### src/rtl/booth_seq_ctrl.sv
// Sequential radix-2 Booth multiplier: one add/sub + arithmetic shift per clock.
// Latency: WIDTH+1 cycles from the accept edge to resp_valid.
// Backpressure: the product is held in DONE until resp_ready; no new request is taken until then.
module booth_seq_ctrl #(
    parameter  int WIDTH = 16,
    localparam int CNT_W = $clog2(WIDTH + 2)
) (
    input  logic                 clk,
    input  logic                 rst_n,
    input  logic                 req_valid,
    output logic                 req_ready,
    input  logic [WIDTH-1:0]     req_q,
    input  logic [WIDTH-1:0]     req_m,
    input  logic                 req_sgn,
    input  logic                 flush,
    output logic                 resp_valid,
    input  logic                 resp_ready,
    output logic [2*WIDTH-1:0]   resp_z,
    output logic                 busy
);

    typedef enum logic [1:0] {
        IDLE = 2'd0,
        RUN  = 2'd1,
        DONE = 2'd2
    } state_t;

    state_t             state, state_nxt;
    logic [WIDTH:0]     a;
    logic [WIDTH+1:0]   q;
    logic [WIDTH:0]     m;
    logic [CNT_W-1:0]   cnt;
    logic [WIDTH:0]     s_sum;
    logic               accept;
    logic               last_step;

    assign req_ready  = rst_n && (state == IDLE);
    assign accept     = (state == IDLE) && req_valid && !flush;
    assign last_step  = (cnt == CNT_W'(WIDTH));
    assign resp_valid = (state == DONE);
    assign busy       = (state == RUN) || (state == DONE);

    // The product fits in 2*WIDTH bits, so the two top bits of A are only sign copies.
    assign resp_z = (state == DONE) ? {a[WIDTH-2:0], q[WIDTH+1:1]} : '0;

    always_comb begin
        state_nxt = state;
        if (flush) begin
            state_nxt = IDLE;
        end else begin
            case (state)
                IDLE:    if (req_valid) state_nxt = RUN;
                RUN:     if (last_step) state_nxt = DONE;
                DONE:    if (resp_ready) state_nxt = IDLE;
                default: state_nxt = IDLE;
            endcase
        end
    end

    always_comb begin
        s_sum = a;
        case (q[1:0])
            2'b01:   s_sum = a + m;
            2'b10:   s_sum = a - m;
            default: s_sum = a;
        endcase
    end

    always_ff @(posedge clk or negedge rst_n) begin
        if (!rst_n) begin
            state <= IDLE;
        end else begin
            state <= state_nxt;
        end
    end

    always_ff @(posedge clk or negedge rst_n) begin
        if (!rst_n) begin
            a   <= '0;
            q   <= '0;
            m   <= '0;
            cnt <= '0;
        end else if (accept) begin
            // Operands widened by one bit so unsigned values look positive to the Booth recoder.
            a   <= '0;
            q   <= {req_sgn & req_q[WIDTH-1], req_q, 1'b0};
            m   <= {req_sgn & req_m[WIDTH-1], req_m};
            cnt <= '0;
        end else if ((state == RUN) && !flush) begin
            a   <= {s_sum[WIDTH], s_sum[WIDTH:1]};
            q   <= {s_sum[0], q[WIDTH+1:1]};
            cnt <= cnt + CNT_W'(1);
        end
    end

endmodule

### config.mk
export PLATFORM = ihp-sg13g2
export DESIGN_NAME = booth_seq_ctrl
export DESIGN_NICKNAME = d
export VERILOG_FILES = /design/src/rtl/booth_seq_ctrl.sv
export SDC_FILE = /design/constraint.sdc
export NUM_CORES = 1
export LEC_CHECK = 0
export BUFFER_PORTS_ARGS = -buffer_cell sg13g2_buf_1
export CAP_MARGIN = 20
export CORE_ASPECT_RATIO = 0.9
export CORE_MARGIN = 20
export CORE_UTILIZATION = 33
export DETAILED_ROUTE_END_ITERATION = 16
export SLEW_MARGIN = 5
export SYNTH_ARGS = -nofsm -noshare
export SYNTH_HDL_FRONTEND = slang
export SYNTH_SLANG_ARGS = --single-unit
### constraint.sdc
create_clock -name clk -period 2.5 [get_ports clk]
set_clock_uncertainty 0.05 [all_clocks]
set_input_delay 0.125 -clock clk [delete_from_list [all_inputs] [get_ports clk]]
set_output_delay 0.125 -clock clk [all_outputs]
set_load 0.005 [all_outputs]
### Yosys cells after proc, flatten, opt, wreduce, memory -nomap -nowiden

Index checks and enable logic that the tools add are counted.

* flip-flop bits (word level): 59
* word-level logic and storage cells: 40
* output and inout port bits: 35
* bits of input ports: 38

* mux-type cells: 13
* reduce and logical (&&, ||, !) cells: 9
* equality and inequality tests: 8
* add/subtract/negate cells: 3
* bitwise operators: 2

Operator list (number)
* $mux W18: 2
* $mux W17: 2
* $pmux W17 S2: 1
* $mux W32: 1
* $add A17 B17 Y17: 1
* $sub A17 B17 Y17: 1
* $mux W5: 2
* $mux W2: 4
* $ne A3 B3 Y1 const B: 2
* $pmux W2 S3: 1
* $add A5 B1 Y5 const B: 1
* $eq A5 B5 Y1 const B: 1
* $eq A2 B1 Y1 const B: 2
* $eq A2 B2 Y1 const B: 2
* $logic_and A1 B1 Y1: 4
* $ne A3 B2 Y1 const B: 1
* $reduce_and A3 Y1: 1
* $and A1 B1 Y1: 2
* $logic_not A2 Y1: 1
* $reduce_bool A2 Y1: 1
* $logic_not A1 Y1: 1
* $logic_or A1 B1 Y1: 1

### Depth between registers and ports, before layout

Gate-level depths: netlist of run 1.

* depth in word-level cells: 4
* gate-level depth with buffers: 16
* gate-level depth less buffers: 13

### Least setup slack after synthesis of run 1

OpenSTA, ideal clock, no wires.

* path type: register -> register
* start point: register m[0]
* end point: register a[12]
* slack: 0.229 ns
* stages on the path, launching flop included: 16
* setup time: 0.119 ns
* period minus slack after synthesis: 2.271 ns
* arrival time: 2.102 ns
* data required time: 2.331 ns
* path through: dfrbpq_1 > buf_8 > or4_1 > o21ai_1 > xor2_1 > nor2_2 > a21oi_2 > nand4_1 > o21ai_1 > buf_2 > nand3b_1 > a221oi_1 > nor2_1 > xor2_1 > or4_1 > nand3_1

* longest elaborated chain between the ends: 4
* elaborated cells on any way between the ends: 5
* classes of those cells: 2 x add/sub; 3 x mux

RTL lines
* from (decl): line 31 `logic [WIDTH:0] m;`
* from (signal assigned): line 87 `m <= {req_sgn & req_m[WIDTH-1], req_m};`
* $sub A17 B17 Y17 / $add A17 B17 Y17 (equally long branches): line 64, 63
* $pmux W17 S2 (*): line 62 `case (q[1:0])`
* $mux W17 (*): line 89 `end else if ((state == RUN) && !flush) begin`
* $mux W17 (*): line 83 `end else if (accept) begin`
* to (signal assigned): line 90 `a <= {s_sum[WIDTH], s_sum[WIDTH:1]};`
* to (decl): line 29 `logic [WIDTH:0] a;`

Every way passes the cells marked *; elsewhere a longest branch is shown, timed or not. The select of a mux whose other input is x is not followed.
A chain may end at the register's enable or synchronous reset.

### Worst setup path after layout of run 1

* start point: register m[1]
* end point: register a[9]

The elaborated chain is that of the path after synthesis.

==> flow_metrics.env, run 1 <==
export IMPL_use_metal4_pct=0
export IMPL_grt_pass1_vias=4121
export IMPL_yosysWarnings=1
export IMPL_antenna_cells=0
export IMPL_post_drt_wl_per_cell_microns=24.1
export IMPL_initial_utilization_pct=33.7
export IMPL_drv_slew=0
export IMPL_htreeDepth=4
export IMPL_gr_usage_metal3_pct=9.67
export IMPL_finalNetCount=723
export IMPL_status="finished with violations"
export IMPL_hold_viol_final=0
export IMPL_area_growth_synth_to_final_pct=27.1
export IMPL_ir_worst_vdd_mv=5.50
export IMPL_drc_errors=0
export IMPL_drive_gt1_share_pct=4.79
export IMPL_postLayoutCoreUtil_pct=42.9
export IMPL_cap_violations=0
export IMPL_grt_max_degree=17
export IMPL_multi_input_area_sq_um=4120
export IMPL_seq_area_frac_synth_pct=38.1
export IMPL_grt_use_total_pct=6.19
export IMPL_rows=37
export IMPL_cts_root_buffer="buf_8"
export IMPL_violations="max-fanout violations"
export IMPL_firstDrtPassIters=4
export IMPL_ios=73
export IMPL_yosys_area_top_type_share_pct=38.1
export IMPL_vias_per_cell=6.00
export IMPL_path_max_fanout=6
export IMPL_setup_tns_final_ns=0
export IMPL_clock_sinks=58
export IMPL_cts_buffers=17
export IMPL_setup_worst_path_class="reg -> reg"
export IMPL_gp_congestion=0.537
export IMPL_cts_buffer_depth=2
export IMPL_fmax_mhz=415
export IMPL_die_h_microns=183
export IMPL_clkTransAtPathRegs_ns=0.03
export IMPL_use_metal2_pct=15.8
export IMPL_fillers=1362
export IMPL_syn_inst=540
export IMPL_syn_nets=578
export IMPL_leakage_nw=849
export IMPL_synth_area_sq_um=7450
export IMPL_syn_area_per_cell_sq_um=13.8
export IMPL_ys_types=32
export IMPL_holdWs_ns=0.171
export IMPL_fin_crit_sh_pct=96.3
export IMPL_critPathLaunchType="flip-flop"
export IMPL_grt_pass1_wl_microns=26100
export IMPL_seq_area_sq_um=2840
export IMPL_synth_area_leader_cell="dfrbpq_1"
export IMPL_critPathArrivalTime_ns=2.54
export IMPL_worstSetupEndpointType="flip-flop"
export IMPL_gr_total_overflow=0
export IMPL_place_area_sq_um=7970
export IMPL_wl_microns=16600
export IMPL_hpwlAfterDp_microns=12600
export IMPL_tightest_slew_ns=0.407
export IMPL_slew_headroom_pct=83.8
export IMPL_synthTopCellsByArea="dfrbpq_1 38%, and2_1 6.8%, o21ai_1 6.3%"
export IMPL_synth_seq_cells=58
export IMPL_crit_required_ns=2.63
export IMPL_drv_fanout=1
export IMPL_die_w_microns=198
export IMPL_antenna_found_initial=0
export IMPL_ant_nets=0
export IMPL_top_usage_layer="Metal2"
export IMPL_drt_initial_drc_count=193
export IMPL_design_area_sq_um=9470
export IMPL_core_area_sq_um=22100
export IMPL_finalSetupViolations=0
export IMPL_portBuffers=72
export IMPL_min_period_ns=2.41
export IMPL_cts_tree="built"
export IMPL_num_vias=4131
export IMPL_mostFrequentLayoutCell="buf_1"
export IMPL_layout_common_cells="127 x buf_1, 58 x dfrbpq_1, 55 x and2_1"
export IMPL_tap_cells=0
export IMPL_min_path_type="in -> async"
export IMPL_clk_latency_ns=0.29
export IMPL_die_area_sq_um=36200
export IMPL_p_per_area_nw_per_um2=472
==> cell type report <==
cell class / instances / share of cell area [%]
Multi-Input combinational cell: 412 / 43.5
Sequential cell: 58 / 30.0
Timing Repair Buffer: 169 / 16.7
Clock buffer: 17 / 7.91
Inverter: 27 / 1.55
Clock inverter: 6 / 0.345
==> power breakdown <==
part	switching (mW)	internal, mW	total (mW)
sequential	0.192	1.59	1.78
clock	0.358	0.962	1.32
combinational	0.755	0.615	1.37
total	1.30	3.16	4.47
==> through the flow <==
| step | cells | setup WS (ns) | power, mW |
|---|---|---|---|
| 2_1_floorplan | 540 | 0.229 | 2.80 |
| 3_3_place_gp | 620 | 0.123 | 3.01 |
| 3_5_place_dp | 620 | -0.0249 | 3.05 |
| 4_1_cts | 679 | 0.0359 | 4.42 |
| 5_1_grt | 689 | -0.0212 | 4.70 |
| 6_report | 689 | 0.0915 | 4.47 |
==> layer usage <==
layer | part of all wire (%) | wire, microns
Metal2 | 53 | 8820
Metal3 | 43 | 7190
Metal4 | 3.7 | 610
Metal5 | 0 | 0
==> kinds of logic after synthesis <==
family / Yosys count / share of synthesized area (%)
AO/OA/AOI/OAI: 113 / 14.6
XOR/XNOR: 44 / 8.57
buffers and inverters: 70 / 7.04
flip-flops: 58 / 38.1
AND/OR/NAND/NOR: 242 / 28.5
multiplexers: 13 / 3.17
==> Yosys cell counts <==
master     n
a221oi_1   5
nand3b_1   3
dfrbpq_1  58
nor4_1     3
nand2_1   54
nand4_1   12
nand2b_1   9
nor3_1    13
nor4_2     1
buf_8      3
a22oi_1   11
nor2_2     1
o21ai_1   52
a21oi_1   41
xor2_1    17
xnor2_1   27
or2_1      4
or4_1      4
nor2_1    50
buf_4      1
nand3_1   18
and4_1     3
inv_1     27
buf_2      5
and3_1     4
a21oi_2    1
buf_1     34
a21o_1     3
and2_1    56
mux2_1    13
or3_1      3
nor2b_1    4
==> state kept, by name, indices dropped and copies added, names as in the netlist <==
signal	count
a	16
cnt	5
m	17
q	18
state	2
==> path summary, 6_finish.rpt <==
kind,startpoint,end,slack [ns],depth (start not counted)
max in group asynchronous,rst_n,q[6]$_DFFE_PN0P_,1.68,3
min in group clk,req_valid,a[13]$_DFFE_PN0P_,0.20,4
worst max register to register,m[1]$_DFFE_PN0P_,a[9]$_DFFE_PN0P_,0.09,16
worst max-delay path,m[1]$_DFFE_PN0P_,a[9]$_DFFE_PN0P_,0.09,16
worst min-delay path,rst_n,a[5]$_DFFE_PN0P_,0.17,1
worst min register to register,m[16]$_DFFE_PN0P_,m[16]$_DFFE_PN0P_,0.27,2
==> what timing repair did <==
| action | CTS | global route |
|---|---|---|
| pin swaps | 0 | 11 |
| setup endpoints to repair | 3 | 8 |
| hold endpoints to repair | 35 | 0 |
| setup buffers | 0 | 10 |
| gates resized for setup | 1 | 10 |
| hold buffers | 36 | 0 |
==> critical path, cell delays in order (launching register included) <==
cell      delay [ns]
dfrbpq_1        0.25
buf_8           0.11
nor3_2          0.04
o21ai_1         0.18
buf_1           0.12
and3_1          0.12
o21ai_1         0.13
nand4_1         0.09
nand4_1         0.16
o21ai_1         0.20
buf_1           0.14
nand3_1         0.13
a221oi_1        0.18
nor2_1          0.07
xor2_1          0.11
or4_1           0.17
nand3b_1        0.04
No activity file was read; power rests on OpenSTA's default activity.
==> run 2, diff against run 1 <==
- ABC_AREA: default -> 1
==> flow_metrics.env, run 2 <==
export IMPL_drive_gt1_share_pct=7.10
export IMPL_num_vias=3564
export IMPL_drv_slew=0
export IMPL_synthTopCellsByArea="dfrbpq_1 43%, nor2_1 7.8%, nand2_1 6.3%"
export IMPL_setup_worst_path_class="reg -> reg"
export IMPL_synth_mux_area_fraction_pct=2.21
export IMPL_ys_types=25
export IMPL_vias_per_cell=5.62
export IMPL_die_w_microns=189
export IMPL_p_per_area_nw_per_um2=568
export IMPL_synth_ff_type="dfrbpq_1"
export IMPL_fin_crit_sh_pct=90.9
export IMPL_leakage_nw=709
export IMPL_cap_violations=0
export IMPL_hpwlAfterDp_microns=11300
export IMPL_min_path_type="in -> reg"
export IMPL_synth_area_sq_um=6580
export IMPL_place_area_sq_um=7210
export IMPL_largest_reg_flops=18
export IMPL_portBuffers=72
export IMPL_setup_tns_final_ns=0
export IMPL_die_h_microns=174
export IMPL_drc_errors=0
export IMPL_initial_utilization_pct=34.5
export IMPL_crit_required_ns=2.62
export IMPL_violations="max-fanout violations"
export IMPL_htreeDepth=4
export IMPL_tightest_slew_ns=0.350
export IMPL_synth_compound_area_share_pct=16.3
export IMPL_cts_root_buffer="buf_8"
export IMPL_stdcell_count=634
export IMPL_cts_tree="built"
export IMPL_core_area_sq_um=19100
export IMPL_hold_viol_final=0
export IMPL_drt_metal2_wl_microns=7040
export IMPL_largest_register="q"
export IMPL_rows=34
export IMPL_die_area_sq_um=32800
export IMPL_synthMostInstantiatedCell="nor2_1"
export IMPL_grt_pass1_wl_microns=23000
export IMPL_synth_comb_area_leader="simple AND/OR/NAND/NOR gates"
export IMPL_yosys_area_top_type_share_pct=43.2
export IMPL_ir_worst_vdd_mv=16.3
export IMPL_yosysWarnings=1
export IMPL_numPlacedInstances=575
export IMPL_top_regs="q x18, m x17, a x16"
export IMPL_ant_nets=0
export IMPL_seq_area_frac_synth_pct=43.2
export IMPL_total_power_mw=4.85
export IMPL_firstDrtPassIters=4
export IMPL_route_metal3_wl_microns=7030
export IMPL_critPathLaunchType="flip-flop"
export IMPL_antenna_cells=0
export IMPL_synth_simple_area_share_pct=26.3
export IMPL_mostFrequentLayoutCell="buf_1"
export IMPL_cts_buffer_depth=2
export IMPL_finalNetCount=668
export IMPL_drt_initial_drc_count=142
export IMPL_syn_nets=525
export IMPL_ios=73
export IMPL_antenna_found_initial=0
export IMPL_grt_pass1_vias=3817
export IMPL_cts_buffers=17
export IMPL_synth_area_leader_cell="dfrbpq_1"
export IMPL_critPathArrivalTime_ns=2.40
export IMPL_post_drt_wl_per_cell_microns=22.7
export IMPL_fmax_mhz=440
export IMPL_design_area_sq_um=8550
export IMPL_synth_seq_cells=58
export IMPL_syn_area_per_cell_sq_um=13.5
export IMPL_synthTopCellsByCount="71 x nor2_1, 58 x dfrbpq_1, 57 x inv_1, 57 x nand2_1, 41 x a21oi_1"
export IMPL_grt_max_degree=17
export IMPL_clock_sinks=58
export IMPL_slew_headroom_pct=86.0
export IMPL_finalSetupViolations=0
export IMPL_gp_congestion=0.560
export IMPL_holdWs_ns=0.0719
export IMPL_min_period_ns=2.27
export IMPL_clk_latency_ns=0.29
export IMPL_layout_common_cells="113 x buf_1, 71 x nor2_1, 63 x inv_1"
export IMPL_grt_use_total_pct=5.97
export IMPL_syn_inst=487
export IMPL_area_growth_synth_to_final_pct=30.0
export IMPL_wl_microns=14400
export IMPL_synth_xor_xnor_area_share_pct=4.20
export IMPL_metal4_length_microns=309
export IMPL_status="finished with violations"
export IMPL_gr_total_overflow=0
export IMPL_path_max_fanout=6
export IMPL_tap_cells=0
export IMPL_worstSetupEndpointType="flip-flop"
export IMPL_clkTransAtPathRegs_ns=0.03
export IMPL_drv_fanout=1
==> run 2: cell count changes after synthesis, sizes merged, moves of 16 or more <==
cell,change
o21ai,-16
nand2,+18
and2,-55
buf,-22
nor2,+24
xor2,-16
inv,+35
a22oi,+20
==> run 2: power by group <==
part	total, mW	internal (mW)	switching, mW
clock	1.33	0.962	0.365
sequential	1.81	1.67	0.141
combinational	1.71	0.703	1.01
total	4.85	3.34	1.52
==> run 2: logic make-up (layout without fill, tap and decap cells) <==
logic type / Yosys count / after routing
muxes: 8 / 8
AOI/OAI and AO/OA: 111 / 111
and+or+nand+nor: 208 / 208
xor gates and xnor gates: 19 / 19
DFF: 58 / 58
buffers and inverters: 83 / 230
==> run 2: worst paths after layout <==
kind / from / slack, ns / cells after the start / end
max in group asynchronous: rst_n / 1.71 / 3 / m[7]$_DFFE_PN0P_
worst min-delay path: flush / 0.07 / 4 / state[0]$_DFFE_PN0P_
worst max-delay path: m[0]$_DFFE_PN0P_ / 0.23 / 25 / a[15]$_DFFE_PN0P_
min in group asynchronous: rst_n / 0.13 / 1 / q[12]$_DFFE_PN0P_
worst min register to register: cnt[4]$_DFFE_PN0P_ / 0.24 / 1 / cnt[4]$_DFFE_PN0P_
worst max register to register: m[0]$_DFFE_PN0P_ / 0.23 / 25 / a[15]$_DFFE_PN0P_
==> run 2: critical path, stage by stage (launching register included) <==
cell and delay (ns):
dfrbpq_1 0.23, inv_4 0.05, nand3_1 0.10, nand2b_2 0.14, nor2_2 0.07, nand2_2 0.07
nand2_2 0.04, xnor2_1 0.10, nand2b_1 0.11, inv_1 0.05, nor2b_2 0.06, nand3_1 0.14
nand2_2 0.06, nand3_1 0.11, nand2_2 0.05, nand3_1 0.11, nand2_2 0.06, nand3_1 0.11
nand2_2 0.06, nand3_1 0.11, nand2_2 0.05, nand2_1 0.05, nand2_1 0.05, nand2_2 0.05
nand2_2 0.03, nand2_2 0.03
==> run 2: per-stage QoR <==
| step | setup WS (ns) | utilization [%] |
|---|---|---|
| after floorplan | 0.497 | - |
| after global placement | 0.328 | 37.8 |
| after detailed placement | 0.216 | 37.8 |
| after CTS | 0.203 | 44.7 |
| after global routing | -0.00359 | 44.9 |
| final | 0.226 | 44.9 |
==> run 2: layout make-up <==
class / count / area, sq um
clock inverter: 6 / 32.7
inverter: 62 / 354
clock buffer: 17 / 749
timing repair buffer: 145 / 1340
multi-input combinational: 346 / 3230
sequential: 58 / 2840
fill: 1181 / 10500
==> run 2: per-layer routing <==
metal	share of wire (%)	GRT usage [%]	vias to the layer above
Metal5	0	0	-
Metal4	2.1	0	0
Metal3	49	10.4	67
Metal2	49	13.8	1570
Metal1	-	-	1927
==> run 2: what timing repair did <==
item,4_1_cts,5_1_grt
setup buffers,0,4
resized for setup,0,1
endpoints found under the setup margin,0,1
endpoints found under the hold margin,32,0
hold buffers,32,0
==> run 3, diff against run 2 <==
- CORE_UTILIZATION: 33 -> 57
- PLACE_DENSITY: default -> 0.82
==> flow_metrics.env, run 3 (synthesis results as in run 2) <==
export IMPL_status="finished with violations"
export IMPL_violations="max-fanout violations"
export IMPL_metal4_length_microns=440
export IMPL_critPathArrivalTime_ns=2.47
export IMPL_setup_worst_path_class="reg -> reg"
export IMPL_antenna_found_initial=0
export IMPL_cts_root_buffer="buf_4"
export IMPL_grt_pass1_wl_microns=22200
export IMPL_grt_use_total_pct=8.85
export IMPL_post_drt_wl_per_cell_microns=21.8
export IMPL_largest_register="q"
export IMPL_htreeDepth=4
export IMPL_fillers=510
export IMPL_setup_tns_final_ns=0
export IMPL_die_h_microns=142
export IMPL_ir_worst_vdd_mv=7.49
export IMPL_antenna_cells=0
export IMPL_top_regs="q x18, m x17, a x16"
export IMPL_worstSetupEndpointType="flip-flop"
export IMPL_ios=73
export IMPL_min_period_ns=2.31
export IMPL_p_per_area_nw_per_um2=527
export IMPL_path_cells="inv_2 -> nand3_1 -> nand2b_2 -> nor2_2 -> nand2_2 -> nor2_2 -> inv_2 -> o21ai_1 -> xnor2_1 -> nand2_1 -> nor2b_2 -> nand3_1 -> nand2_2 -> nand3_1 -> nand2_2 -> nand3_1 -> nand2_2 -> nand3_1 -> nand2_2 -> nand2_1 -> nand2_1 -> nand2_2 -> nand2_2 -> nand2_2"
export IMPL_firstDrtPassIters=4
export IMPL_drt_initial_drc_count=254
export IMPL_num_vias=3757
export IMPL_grt_pass1_vias=3685
export IMPL_mostFrequentLayoutCell="buf_1"
export IMPL_clk_latency_ns=0.33
export IMPL_cap_violations=0
export IMPL_cts_buffer_depth=2
export IMPL_leakage_nw=238
export IMPL_cp_top_family="simple AND/OR/NAND/NOR gates"
export IMPL_drc_errors=0
export IMPL_wl_microns=13800
export IMPL_critPathLaunchType="flip-flop"
export IMPL_fin_crit_sh_pct=92.6
export IMPL_grt_max_degree=17
export IMPL_portBuffers=72
export IMPL_drive_gt1_share_pct=7.89
export IMPL_slew_headroom_pct=84.2
export IMPL_finalSetupViolations=0
export IMPL_layout_common_cells="112 x buf_1, 71 x nor2_1, 63 x inv_1"
export IMPL_holdWs_ns=0.0195
export IMPL_cts_buffers=17
export IMPL_gp_congestion=0.550
export IMPL_crit_required_ns=2.66
export IMPL_hpwlAfterDp_microns=10600
export IMPL_hold_viol_final=0
export IMPL_path_buf_inv=2
export IMPL_cts_tree="built"
export IMPL_initial_utilization_pct=59.3
export IMPL_ant_nets=0
export IMPL_critical_path_max_stage_delay_ns=0.20
export IMPL_clock_sinks=58
export IMPL_rows=26
export IMPL_drt_metal2_wl_microns=7630
export IMPL_min_path_type="in -> reg"
export IMPL_rsz0062_at_grt="no"
export IMPL_die_w_microns=153
export IMPL_clkTransAtPathRegs_ns=0.03
export IMPL_drv_slew=0
export IMPL_route_metal3_wl_microns=5760
export IMPL_die_area_sq_um=21700
export IMPL_fmax_mhz=432
export IMPL_finalNetCount=668
export IMPL_pre_cts_ws_ns=0.207
export IMPL_tightest_slew_ns=0.396
export IMPL_largest_reg_flops=18
export IMPL_drv_fanout=1
export IMPL_tap_cells=0
export IMPL_cpMostUsedCell="nand2_2"
export IMPL_gr_total_overflow=0
export IMPL_vias_per_cell=5.93
export IMPL_path_max_fanout=3
export IMPL_cp_slowest_cell="dfrbpq_1"
export IMPL_core_area_sq_um=11100
export IMPL_area_growth_synth_to_final_pct=24.8
export IMPL_timing_final_ws_setup_ns=0.186
run 3: final cells by class:
| class | instances | area, sq um | area share [%] |
|---|---|---|---|
| clock inverter | 6 | 32.7 | 0.398 |
| timing repair buffer | 145 | 1340 | 16.4 |
| clock buffer | 17 | 392 | 4.78 |
| inverter | 62 | 354 | 4.31 |
| sequential | 58 | 2850 | 34.7 |
| multi-input combinational | 346 | 3240 | 39.4 |
run 3: where the power goes:
| group | switching (mW) | internal (mW) | total, mW |
|---|---|---|---|
| logic | 1.04 | 0.715 | 1.75 |
| registers | 0.145 | 1.67 | 1.82 |
| clock network | 0.270 | 0.488 | 0.758 |
| total | 1.45 | 2.87 | 4.33 |
run 3: repair_timing:
action / in CTS / in global routing
endpoints found under the setup margin: 0 / 2
hold buffers: 32 / 0
setup buffers: 0 / 5
resized for setup: 0 / 6
hold endpoints to repair: 33 / 0
run 3: routing by layer:
layer | share of wire, % | global-route usage [%]
Metal2 | 55 | 24.3
Metal3 | 42 | 12.7
Metal4 | 3.2 | 0
Metal5 | 0 | 0
run 3: worst paths after layout:
kind,from,to,slack (ns),depth (start not counted)
setup / recovery,m[1]$_DFFE_PN0P_,a[15]$_DFFE_PN0P_,0.19,24
hold / removal,req_q[15],q[16]$_DFFE_PN0P_,0.02,4
setup reg to reg,m[1]$_DFFE_PN0P_,a[15]$_DFFE_PN0P_,0.19,24
hold reg to reg,cnt[4]$_DFFE_PN0P_,cnt[4]$_DFFE_PN0P_,0.24,1
max in group asynchronous,rst_n,m[4]$_DFFE_PN0P_,1.75,3
min in group asynchronous,rst_n,q[2]$_DFFE_PN0P_,0.08,1
run 3: stage by stage:
step / area (sq um) / cells / power [mW] / util [%]
after CTS: 8150 / 629 / 4.26 / 73.6
after global placement: 7210 / 574 / 3.38 / 65.0
after global routing: 8200 / 634 / 4.58 / 74.0
final: 8200 / 634 / 4.33 / 74.0
after floorplan: 6580 / 487 / 3.07 / -
after detailed placement: 7210 / 574 / 3.46 / 65.0
run 3: tightest hold or removal path: cells and delay by family:
kind                   cells  cell delay (ns)
and+or+nand+nor            1             0.07
AOI/OAI and AO/OA          2             0.10
buffers and inverters      1             0.05
